--- src/rtl/image_crop_if.sv ---
`default_nettype none
// =============================================================================
// Module   : image_crop_if
// Brief    : Image stream bundle: input word (dvi/dtypei/datai) and the
//            registered output word (dvo/dtypeo/datao) of a stream stage.
// Revision : 1.0 - initial release
// =============================================================================
interface image_crop_if #(
    parameter int DATA_WIDTH  = 16,
    parameter int DTYPE_WIDTH = 4
);
    logic                   dvi;
    logic [DTYPE_WIDTH-1:0] dtypei;
    logic [DATA_WIDTH-1:0]  datai;
    logic                   dvo;
    logic [DTYPE_WIDTH-1:0] dtypeo;
    logic [DATA_WIDTH-1:0]  datao;

    // master is the environment (source and sink), slave is the stream stage
    modport master (
        output dvi,
        output dtypei,
        output datai,
        input  dvo,
        input  dtypeo,
        input  datao
    );

    modport slave (
        input  dvi,
        input  dtypei,
        input  datai,
        output dvo,
        output dtypeo,
        output datao
    );
endinterface
`default_nettype wire

--- src/rtl/image_crop.sv ---
`default_nettype none
// =============================================================================
// Module   : image_crop
// Brief    : Streaming region-of-interest crop with frame-shadowed window,
//            row renumbering and per-frame row/column status.
// Revision : 1.0 - initial release
// =============================================================================
module image_crop #(
    parameter int DATA_WIDTH = 16,
    parameter int DIM_WIDTH  = 16
) (
    input  logic                 clk,
    input  logic                 reset,
    input  logic                 enable,
    input  logic [DIM_WIDTH-1:0] win_col_start,
    input  logic [DIM_WIDTH-1:0] win_row_start,
    input  logic [DIM_WIDTH-1:0] win_num_cols,
    input  logic [DIM_WIDTH-1:0] win_num_rows,
    image_crop_if.slave          strm,
    output logic [DIM_WIDTH-1:0] rows_out,
    output logic [DIM_WIDTH-1:0] cols_out
);

    localparam int DTYPE_WIDTH = 4;

    localparam logic [DTYPE_WIDTH-1:0] DTYPE_FRAME_START  = 4'd1;
    localparam logic [DTYPE_WIDTH-1:0] DTYPE_FRAME_END    = 4'd2;
    localparam logic [DTYPE_WIDTH-1:0] DTYPE_ROW_START    = 4'd3;
    localparam logic [DTYPE_WIDTH-1:0] DTYPE_ROW_END      = 4'd4;
    localparam logic [DTYPE_WIDTH-1:0] DTYPE_PIXEL        = 4'd5;

    localparam logic [DIM_WIDTH-1:0]   DIM_MAX = '1;
    localparam logic [DIM_WIDTH-1:0]   DIM_ONE = DIM_WIDTH'(1);

    typedef enum logic [0:0] {
        ST_IDLE   = 1'b0,
        ST_ACTIVE = 1'b1
    } state_t;

    state_t                 state;
    state_t                 next_state;

    // Window shadows, loaded only at FRAME_START
    logic                   sh_enable;
    logic [DIM_WIDTH-1:0]   sh_col_start;
    logic [DIM_WIDTH-1:0]   sh_row_start;
    logic [DIM_WIDTH-1:0]   sh_num_cols;
    logic [DIM_WIDTH-1:0]   sh_num_rows;

    logic [DIM_WIDTH-1:0]   row_cnt;
    logic [DIM_WIDTH-1:0]   col_cnt;
    logic [DIM_WIDTH-1:0]   pix_tally;
    logic [DIM_WIDTH-1:0]   row_tally;
    logic [DIM_WIDTH-1:0]   last_cols;

    logic                   out_valid;
    logic [DTYPE_WIDTH-1:0] out_dtype;
    logic [DATA_WIDTH-1:0]  out_data;

    logic [DIM_WIDTH:0]     row_limit;
    logic [DIM_WIDTH:0]     col_limit;
    logic [DIM_WIDTH-1:0]   row_rel;
    logic                   row_in;
    logic                   col_in;

    logic                   fwd;
    logic [DATA_WIDTH-1:0]  fwd_data;
    logic                   frame_restart;
    logic                   frame_close;
    logic                   row_open;
    logic                   row_close;
    logic                   pixel_seen;

    // One extra bit keeps start+size from wrapping back into low coordinates
    assign row_limit = {1'b0, sh_row_start} + {1'b0, sh_num_rows};
    assign col_limit = {1'b0, sh_col_start} + {1'b0, sh_num_cols};
    assign row_in    = (row_cnt >= sh_row_start) && ({1'b0, row_cnt} < row_limit);
    assign col_in    = (col_cnt >= sh_col_start) && ({1'b0, col_cnt} < col_limit);
    assign row_rel   = row_cnt - sh_row_start;

    always_ff @(posedge clk) begin
        if (reset) begin
            state <= ST_IDLE;
        end else begin
            state <= next_state;
        end
    end

    always_comb begin
        next_state    = state;
        fwd           = 1'b0;
        fwd_data      = strm.datai;
        frame_restart = 1'b0;
        frame_close   = 1'b0;
        row_open      = 1'b0;
        row_close     = 1'b0;
        pixel_seen    = 1'b0;

        if (strm.dvi) begin
            case (strm.dtypei)
                DTYPE_FRAME_START: begin
                    fwd           = 1'b1;
                    frame_restart = 1'b1;
                    next_state    = ST_ACTIVE;
                end
                DTYPE_FRAME_END: begin
                    if (state == ST_ACTIVE) begin
                        fwd         = 1'b1;
                        frame_close = 1'b1;
                        next_state  = ST_IDLE;
                    end
                end
                DTYPE_ROW_START: begin
                    if (state == ST_ACTIVE) begin
                        row_open = 1'b1;
                        fwd      = !sh_enable || row_in;
                        if (sh_enable) begin
                            fwd_data = DATA_WIDTH'(row_rel);
                        end
                    end
                end
                DTYPE_ROW_END: begin
                    if (state == ST_ACTIVE) begin
                        row_close = 1'b1;
                        fwd       = !sh_enable || row_in;
                        if (sh_enable) begin
                            fwd_data = '0;
                        end
                    end
                end
                DTYPE_PIXEL: begin
                    if (state == ST_ACTIVE) begin
                        pixel_seen = 1'b1;
                        fwd        = !sh_enable || (row_in && col_in);
                    end
                end
                // Header words and unknown types always pass
                default: begin
                    fwd = 1'b1;
                end
            endcase
        end
    end

    always_ff @(posedge clk) begin
        if (reset) begin
            out_valid    <= 1'b0;
            out_dtype    <= '0;
            out_data     <= '0;
            sh_enable    <= 1'b0;
            sh_col_start <= '0;
            sh_row_start <= '0;
            sh_num_cols  <= '0;
            sh_num_rows  <= '0;
            row_cnt      <= '0;
            col_cnt      <= '0;
            pix_tally    <= '0;
            row_tally    <= '0;
            last_cols    <= '0;
            rows_out     <= '0;
            cols_out     <= '0;
        end else begin
            out_valid <= fwd;
            out_dtype <= fwd ? strm.dtypei : '0;
            out_data  <= fwd ? fwd_data : '0;

            if (frame_restart) begin
                sh_enable    <= enable;
                sh_col_start <= win_col_start;
                sh_row_start <= win_row_start;
                sh_num_cols  <= win_num_cols;
                sh_num_rows  <= win_num_rows;
                row_cnt      <= '0;
                col_cnt      <= '0;
                pix_tally    <= '0;
                row_tally    <= '0;
                last_cols    <= '0;
            end

            if (frame_close) begin
                rows_out <= row_tally;
                cols_out <= last_cols;
            end

            if (row_open) begin
                col_cnt   <= '0;
                pix_tally <= '0;
            end

            if (pixel_seen) begin
                if (col_cnt != DIM_MAX) begin
                    col_cnt <= col_cnt + DIM_ONE;
                end
                if (fwd && (pix_tally != DIM_MAX)) begin
                    pix_tally <= pix_tally + DIM_ONE;
                end
            end

            if (row_close) begin
                if (row_cnt != DIM_MAX) begin
                    row_cnt <= row_cnt + DIM_ONE;
                end
                pix_tally <= '0;
                if (fwd) begin
                    last_cols <= pix_tally;
                    if (row_tally != DIM_MAX) begin
                        row_tally <= row_tally + DIM_ONE;
                    end
                end
            end
        end
    end

    assign strm.dvo    = out_valid;
    assign strm.dtypeo = out_dtype;
    assign strm.datao  = out_data;

endmodule
`default_nettype wire

--- src/flat_wrapper.sv ---
// flat-port wrapper written by rule: the top's interface ports become plain ports
module image_crop_flat 
#(
    parameter int DATA_WIDTH = 16,
    parameter int DIM_WIDTH  = 16
)
  (clk, reset, enable, win_col_start, win_row_start, win_num_cols, win_num_rows, rows_out, cols_out, strm_dvi, strm_dtypei, strm_datai, strm_dvo, strm_dtypeo, strm_datao);
  image_crop_if #(.DATA_WIDTH(DATA_WIDTH), .DTYPE_WIDTH(4)) strm_i ();
  input  logic clk;
  input  logic reset;
  input  logic enable;
  input  logic [DIM_WIDTH-1:0] win_col_start;
  input  logic [DIM_WIDTH-1:0] win_row_start;
  input  logic [DIM_WIDTH-1:0] win_num_cols;
  input  logic [DIM_WIDTH-1:0] win_num_rows;
  output logic [DIM_WIDTH-1:0] rows_out;
  output logic [DIM_WIDTH-1:0] cols_out;
  input wire logic [$bits(strm_i.dvi)-1:0] strm_dvi;
  input wire logic [$bits(strm_i.dtypei)-1:0] strm_dtypei;
  input wire logic [$bits(strm_i.datai)-1:0] strm_datai;
  output wire logic [$bits(strm_i.dvo)-1:0] strm_dvo;
  output wire logic [$bits(strm_i.dtypeo)-1:0] strm_dtypeo;
  output wire logic [$bits(strm_i.datao)-1:0] strm_datao;
  assign strm_i.dvi = strm_dvi;
  assign strm_i.dtypei = strm_dtypei;
  assign strm_i.datai = strm_datai;
  assign strm_dvo = strm_i.dvo;
  assign strm_dtypeo = strm_i.dtypeo;
  assign strm_datao = strm_i.datao;
  image_crop #(.DATA_WIDTH(DATA_WIDTH), .DIM_WIDTH(DIM_WIDTH)) u_core (.clk(clk), .reset(reset), .enable(enable), .win_col_start(win_col_start), .win_row_start(win_row_start), .win_num_cols(win_num_cols), .win_num_rows(win_num_rows), .strm(strm_i), .rows_out(rows_out), .cols_out(cols_out));
endmodule
--- config.mk ---
export PLATFORM = asap7
export DESIGN_NAME = image_crop_flat
export DESIGN_NICKNAME = d
export VERILOG_FILES = /design/src/rtl/image_crop_if.sv /design/src/rtl/image_crop.sv /design/src/flat_wrapper.sv
export SDC_FILE = /design/constraint.sdc
export NUM_CORES = 1
export LEC_CHECK = 0
export BUFFER_PORTS_ARGS = -buffer_cell BUFx4_ASAP7_75t_R
export CELL_PAD_IN_SITES_DETAIL_PLACEMENT = 1
export CELL_PAD_IN_SITES_GLOBAL_PLACEMENT = 1
export CORE_MARGIN = 0.5
export CORE_UTILIZATION = 30
export CORNER = BC
export CTS_CLUSTER_SIZE = 14
export DETAILED_ROUTE_END_ITERATION = 8
export PLACE_DENSITY_LB_ADDON = 0.05
export SYNTH_ARGS = -nofsm -noshare
export SYNTH_HDL_FRONTEND = slang
export SYNTH_SLANG_ARGS = --single-unit
export TNS_END_PERCENT = 10
--- constraint.sdc ---
# times in ps, capacitances in fF
create_clock -name clk -period 1010 [get_ports clk]
set_input_delay 101 -clock clk [delete_from_list [all_inputs] [get_ports clk]]
set_output_delay 101 -clock clk [all_outputs]
set_load 3 [all_outputs]
# After elaboration in Yosys (flattened, before gate mapping)
# Cells that the tools add are included.
word_totals:
  regBits: 199
  latch_bits: 0
  ram_bits: 0
  mem_bits_ro: 0
  elab_cells: 89
  mem_count: 0
op_classes:
  addsub: 7
  n_mul: 0
  n_div: 0
  order_cmp: 4
  eq_ne: 9
  shift: 0
  mux: 40
  bitwise: 1
  n_reduce_logical: 12
ops:
  columns: ["op", "n"]
  rows:
  - ["16-bit 2-to-1 mux", 23]
  - ["16-bit by 1-bit adder with 16-bit output, second input constant", 4]
  - ["16-bit != test, second input constant", 4]
  - ["16-bit by 16-bit adder with 17-bit output", 2]
  - ["16-bit by 17-bit < comparator with 1-bit output", 2]
  - ["16-bit greater-or-equal comparator", 2]
  - ["16-bit one-hot mux with 2 select lines", 1]
  - ["16-bit subtractor", 1]
  - ["1-bit 2-to-1 mux", 14]
  - ["4-bit by 2-bit equality test with 1-bit output, second input constant", 2]
  - ["4-bit by 3-bit equality test with 1-bit output, second input constant", 2]
  - ["2-bit OR reduction", 3]
  - ["4-bit by 1-bit equality test with 1-bit output, second input constant", 1]
  - ["1-bit logical AND", 4]
  - ["1-bit one-hot mux with 3 select lines", 1]
  - ["1-bit logical OR", 2]
  - ["1-bit one-hot mux with 2 select lines", 1]
  - ["2-bit AND reduction", 1]
  - ["2-bit nonzero test", 1]
  - ["1-bit zero test", 1]
  - ["1-bit inverter", 1]

# Logic depth before layout (Yosys ltp)
depth:
  word_depth: 11
  depth_mapped: 20

# Worst setup path before layout
# No wires, ideal clock.
synth_timing:
  path_type: "register -> register"
  from: "register u_core.row_cnt[0]"
  to: "register u_core.row_tally[15]"
  setup_ps: 15.2
  arrival_time_ps: 424.0
  slack_ps: 570.8
  stages_incl_launch_ff: 21
  path_buffers: 3
  path_cell_list: "DFFHQNx1 BUFx2 INVx1 NOR2x1 MAJx2 MAJx2 FAx1 MAJx2 OAI21x1 AO221x1 AO221x1 AND2x2 MAJx2 MAJx2 NAND2x1 AND5x2 OA21x2 BUFx3 BUFx3 AND4x1 AO21x1"
synth_between:
  elab_chain_cells: 9
  elab_cells_between_ends: 12
  cone_classes: "order compare (2); mux (6); reduce/logical (4)"
synth_lines:
  columns: ["element", "line", "text"]
  rows:
  - ["start, declared", "image_crop.sv:50", "logic [DIM_WIDTH-1:0] row_cnt;"]
  - ["start signal, assigned", "image_crop.sv:201", "row_cnt <= row_cnt + DIM_ONE;"]
  - ["16-bit by 17-bit < comparator with 1-bit output / 16-bit greater-or-equal comparator (equally long branches)", "image_crop.sv:77", "assign row_in = (row_cnt >= sh_row_start) && ({1'b0, row_cnt} < row_limit);"]
  - ["1-bit logical AND *", "image_crop.sv:77", null]
  - ["1-bit logical AND", "image_crop.sv:134", "fwd = !sh_enable || (row_in && col_in);"]
  - ["1-bit logical OR", "image_crop.sv:134", null]
  - ["1-bit 2-to-1 mux", "image_crop.sv:132", "if (state == ST_ACTIVE) begin"]
  - ["1-bit one-hot mux with 3 select lines *", "image_crop.sv:100", "case (strm.dtypei)"]
  - ["1-bit 2-to-1 mux *", "image_crop.sv:99", "if (strm.dvi) begin"]
  - ["16-bit 2-to-1 mux *", "image_crop.sv:204", "if (fwd) begin"]
  - ["16-bit 2-to-1 mux *", "image_crop.sv:199", "if (row_close) begin"]
  - ["end signal, assigned", "image_crop.sv:207", "row_tally <= row_tally + DIM_ONE;"]
  - ["end, declared", "image_crop.sv:53", "logic [DIM_WIDTH-1:0] row_tally;"]
# Mark *: on every way between the ends. The rest lies on a longest branch, timed or not.
# A chain may end at the register's enable or synchronous reset.

# Final worst setup path
layout_timing:
  from: "register u_core.row_cnt[0]"
  to: "register u_core.row_tally[5]"
# The elaborated chain is that of the path after synthesis.

==> flow_summary_export.csv <==
group,metric,value,unit
outcome,status,"finished, final reports clean",
cts,ctsHoldBuffers,0,
timing,fin_crit,507,ps
timing,worstMarginPinSlew,212,ps
route,wl_per_cell,2.63,um
cts,htreeDepth,4,
cts,tritoncts,"done",
pwr,combPwrFrac,10.9,%
setup_path,critPathKind,"flop to flop",
place,place_area,192,sq um
cts,ctsResizeCount,0,
grt,grt_pass1_wl,6.65,mm
die,initial_utilization,30.3,%
grt,grt_max_degree,62,
route,wl,4.43,mm
timing,drv_slew,0,
synth,ys_types,42,
timing,clock_skew,5.74,ps
die,fp.dieH,25.5,um
timing,fin_ws,503,ps
setup_path,cp_data_required_time,1063,ps
synth,synth_commonest_cells,"DFFHQNx1, INVx1, NAND2x1",
die,dieArea,649,sq um
place,dp_slack,500,ps
cts,path_clk_slew,13,ps
final_layout,final_cell_area,200,sq um
final_layout,drive_above_1_share,41.7,%
synth,syn_inst,1431,
setup_path,crit_arrival,560,ps
setup_path,crit_slowest_cell,"OA21x2",
cts,clk_path_buf_depth,2,
synth,yosysMostFrequentCell,"DFFHQNx1",
setup_path,critPathLaunchType,"flop",
final_layout,diodes,0,
synth,syn-num-nets,1523,
timing,slew_headroom,33.7,%
place,portBuffers,140,
synth,ys.flop_type,"DFFHQNx1",
synth,syn_area_per_cell,0.125,sq um
pwr,power.leakage,140,nW
pwr,power_frac_clock,45.9,%
timing,fmax,1.97,GHz
timing,tns,0,ps
route,vias,12700,
grt,track_usage,8.30,%
synth,yosysSeqAreaShare,32.3,%
pwr,power_density,3560,nW/um^2
cts,cts_sinks,199,
timing,setup_viol,0,
hold_path,holdCritPathClass,"flop to flop",
timing,rsz0062_at_grt,"no",
setup_path,crit_fanout,45,
grt,grt_overflow_total,0,
pwr,p_switching,0.180,mW
final_layout,nets,1586,
final_layout,final_cells,1687,
setup_path,cpMostUsedCell,"MAJx2",
setup_path,cp_cell_sequence,"INVx1 -> NOR2x1 -> MAJx2 -> MAJx2 -> FAx1 -> MAJx2 -> OAI21x1 -> AO221x1 -> AO221x1 -> AND2x2 -> MAJx2 -> MAJx2 -> NAND2x1 -> AND5x2 -> OA21x2 -> AO32x1 -> AO22x1",
route,vias_per_cell,7.53,
setup_path,slowest_delay,72,ps
pwr,vdd_drop_max,1.73,mV
die,core_area,593,sq um
grt,first_global_vias,12021,
place,dp_cells,1655,
route,ant_nets,0,
cts,cts_setup_buffers,0,
final_layout,area_growth,11.2,%
synth,yosys.area.top_type,"DFFHQNx1",
synth,synth_top_cells_by_area,"DFFHQNx1, OA211x2, NAND2x1",
pwr,p_total,0.711,mW
route,drcViolationCount,0,
pwr,p_seq_share,43.2,%
synth,async_flop_share,0,%
place,dpl.hpwl,3.13,mm
timing,hold_violations,0,
final_layout,finish.utilization,33.7,%
pwr,swShare,25.3,%
die,die_w,25.5,um
pwr,internal-power,0.531,mW
setup_path,critPathCaptureType,"flop",
run,drv_cap,0,
timing,hold-worst-slack,47.0,ps
cts,clock_latency,64,ps
route,drtIter0Drc,207,
cts,cts-root-buf,"BUFx8",
route,firstDrtPassIters,4,
place,finalWeightedCongestion,0.542,
cts,cts_buffers,17,
synth,synth_top_area_share,32.3,%
synth,ys_ff_latch,199,
die,rows,90,
synth,yosys_warnings,1,
die,pin_count,141,
synth,synth_area,180,sq um
timing,period_share,50.2,%
worst max-delay path, delay by kind of cell, from the launching register on:
family | cells | cell delay [ps]
flops | 1 | 57
fa+ha+maj | 6 | 144
compound gates | 6 | 183
simple gates | 4 | 82
buf+inv | 1 | 19
final timing paths:
check        slack (ps)                  from  cells after the start                   end
max                 503     u_core.row_cnt[0]                     17   u_core.row_tally[5]
min                  47  u_core.last_cols[15]                      2  u_core.last_cols[15]
max reg2reg         503     u_core.row_cnt[0]                     17   u_core.row_tally[5]
min reg2reg          47  u_core.last_cols[15]                      2  u_core.last_cols[15]
cell usage in the layout, fill, tap and decap left out, types with 12 or more instances in the layout:
master / n
BUFx4: 140
INVx1: 154
NAND2x1: 127
OA211x2: 121
OAI21x1: 27
NOR2x1: 44
AO22x1: 12
BUFx16f: 16
DFFHQNx1: 199
XOR2x2: 41
OR3x1: 87
OR4x1: 12
AOI21x1: 51
AO32x1: 29
AND2x2: 63
AND3x1: 29
OR2x2: 68
XNOR2x2: 51
OA21x2: 38
MAJx2: 48
AO21x1: 54
AND4x1: 16
cells by family (layout without fill, tap and decap cells):
| group | Yosys count | in the layout | share of synthesized area [%] |
|---|---|---|---|
| buffers and inverters | 254 | 330 | 7.99 |
| adders and majority gates | 52 | 52 | 3.96 |
| xor gates and xnor gates | 98 | 98 | 8.80 |
| AOI/OAI and AO/OA | 367 | 367 | 23.8 |
| DFF | 199 | 199 | 32.3 |
| and+or+nand+nor | 461 | 461 | 23.1 |
cell type report:
class / count / area, sq um
Clock buffer: 21 / 6.12
Clock inverter: 11 / 1.68
Fill cell: 3307 / 393
Inverter: 155 / 6.79
Multi-Input combinational cell: 978 / 107
Sequential cell: 199 / 58.0
Tap cell: 180 / 5.25
Timing Repair Buffer: 143 / 14.6
power groups by stage:
stage / Sequential (mW) / Combinational, mW / Clock (mW)
2_1_floorplan: 0.315 / 0.0577 / 0
3_3_place_gp: 0.317 / 0.0784 / 0
3_5_place_dp: 0.317 / 0.0781 / 0
4_1_cts: 0.307 / 0.0785 / 0.334
5_1_grt: 0.307 / 0.0812 / 0.343
6_report: 0.307 / 0.0774 / 0.326
metal layers:
metal | up-vias | global-route usage, % | wire [um]
M1 | 5029 | - | -
M2 | 7206 | 21.4 | 2150
M3 | 359 | 15.2 | 1980
M4 | 106 | 2.15 | 198
M5 | 0 | 2.00 | 97
M6 | 0 | 0 | 0
M7 | - | 0 | 0
(Power assumes the default switching activity.)
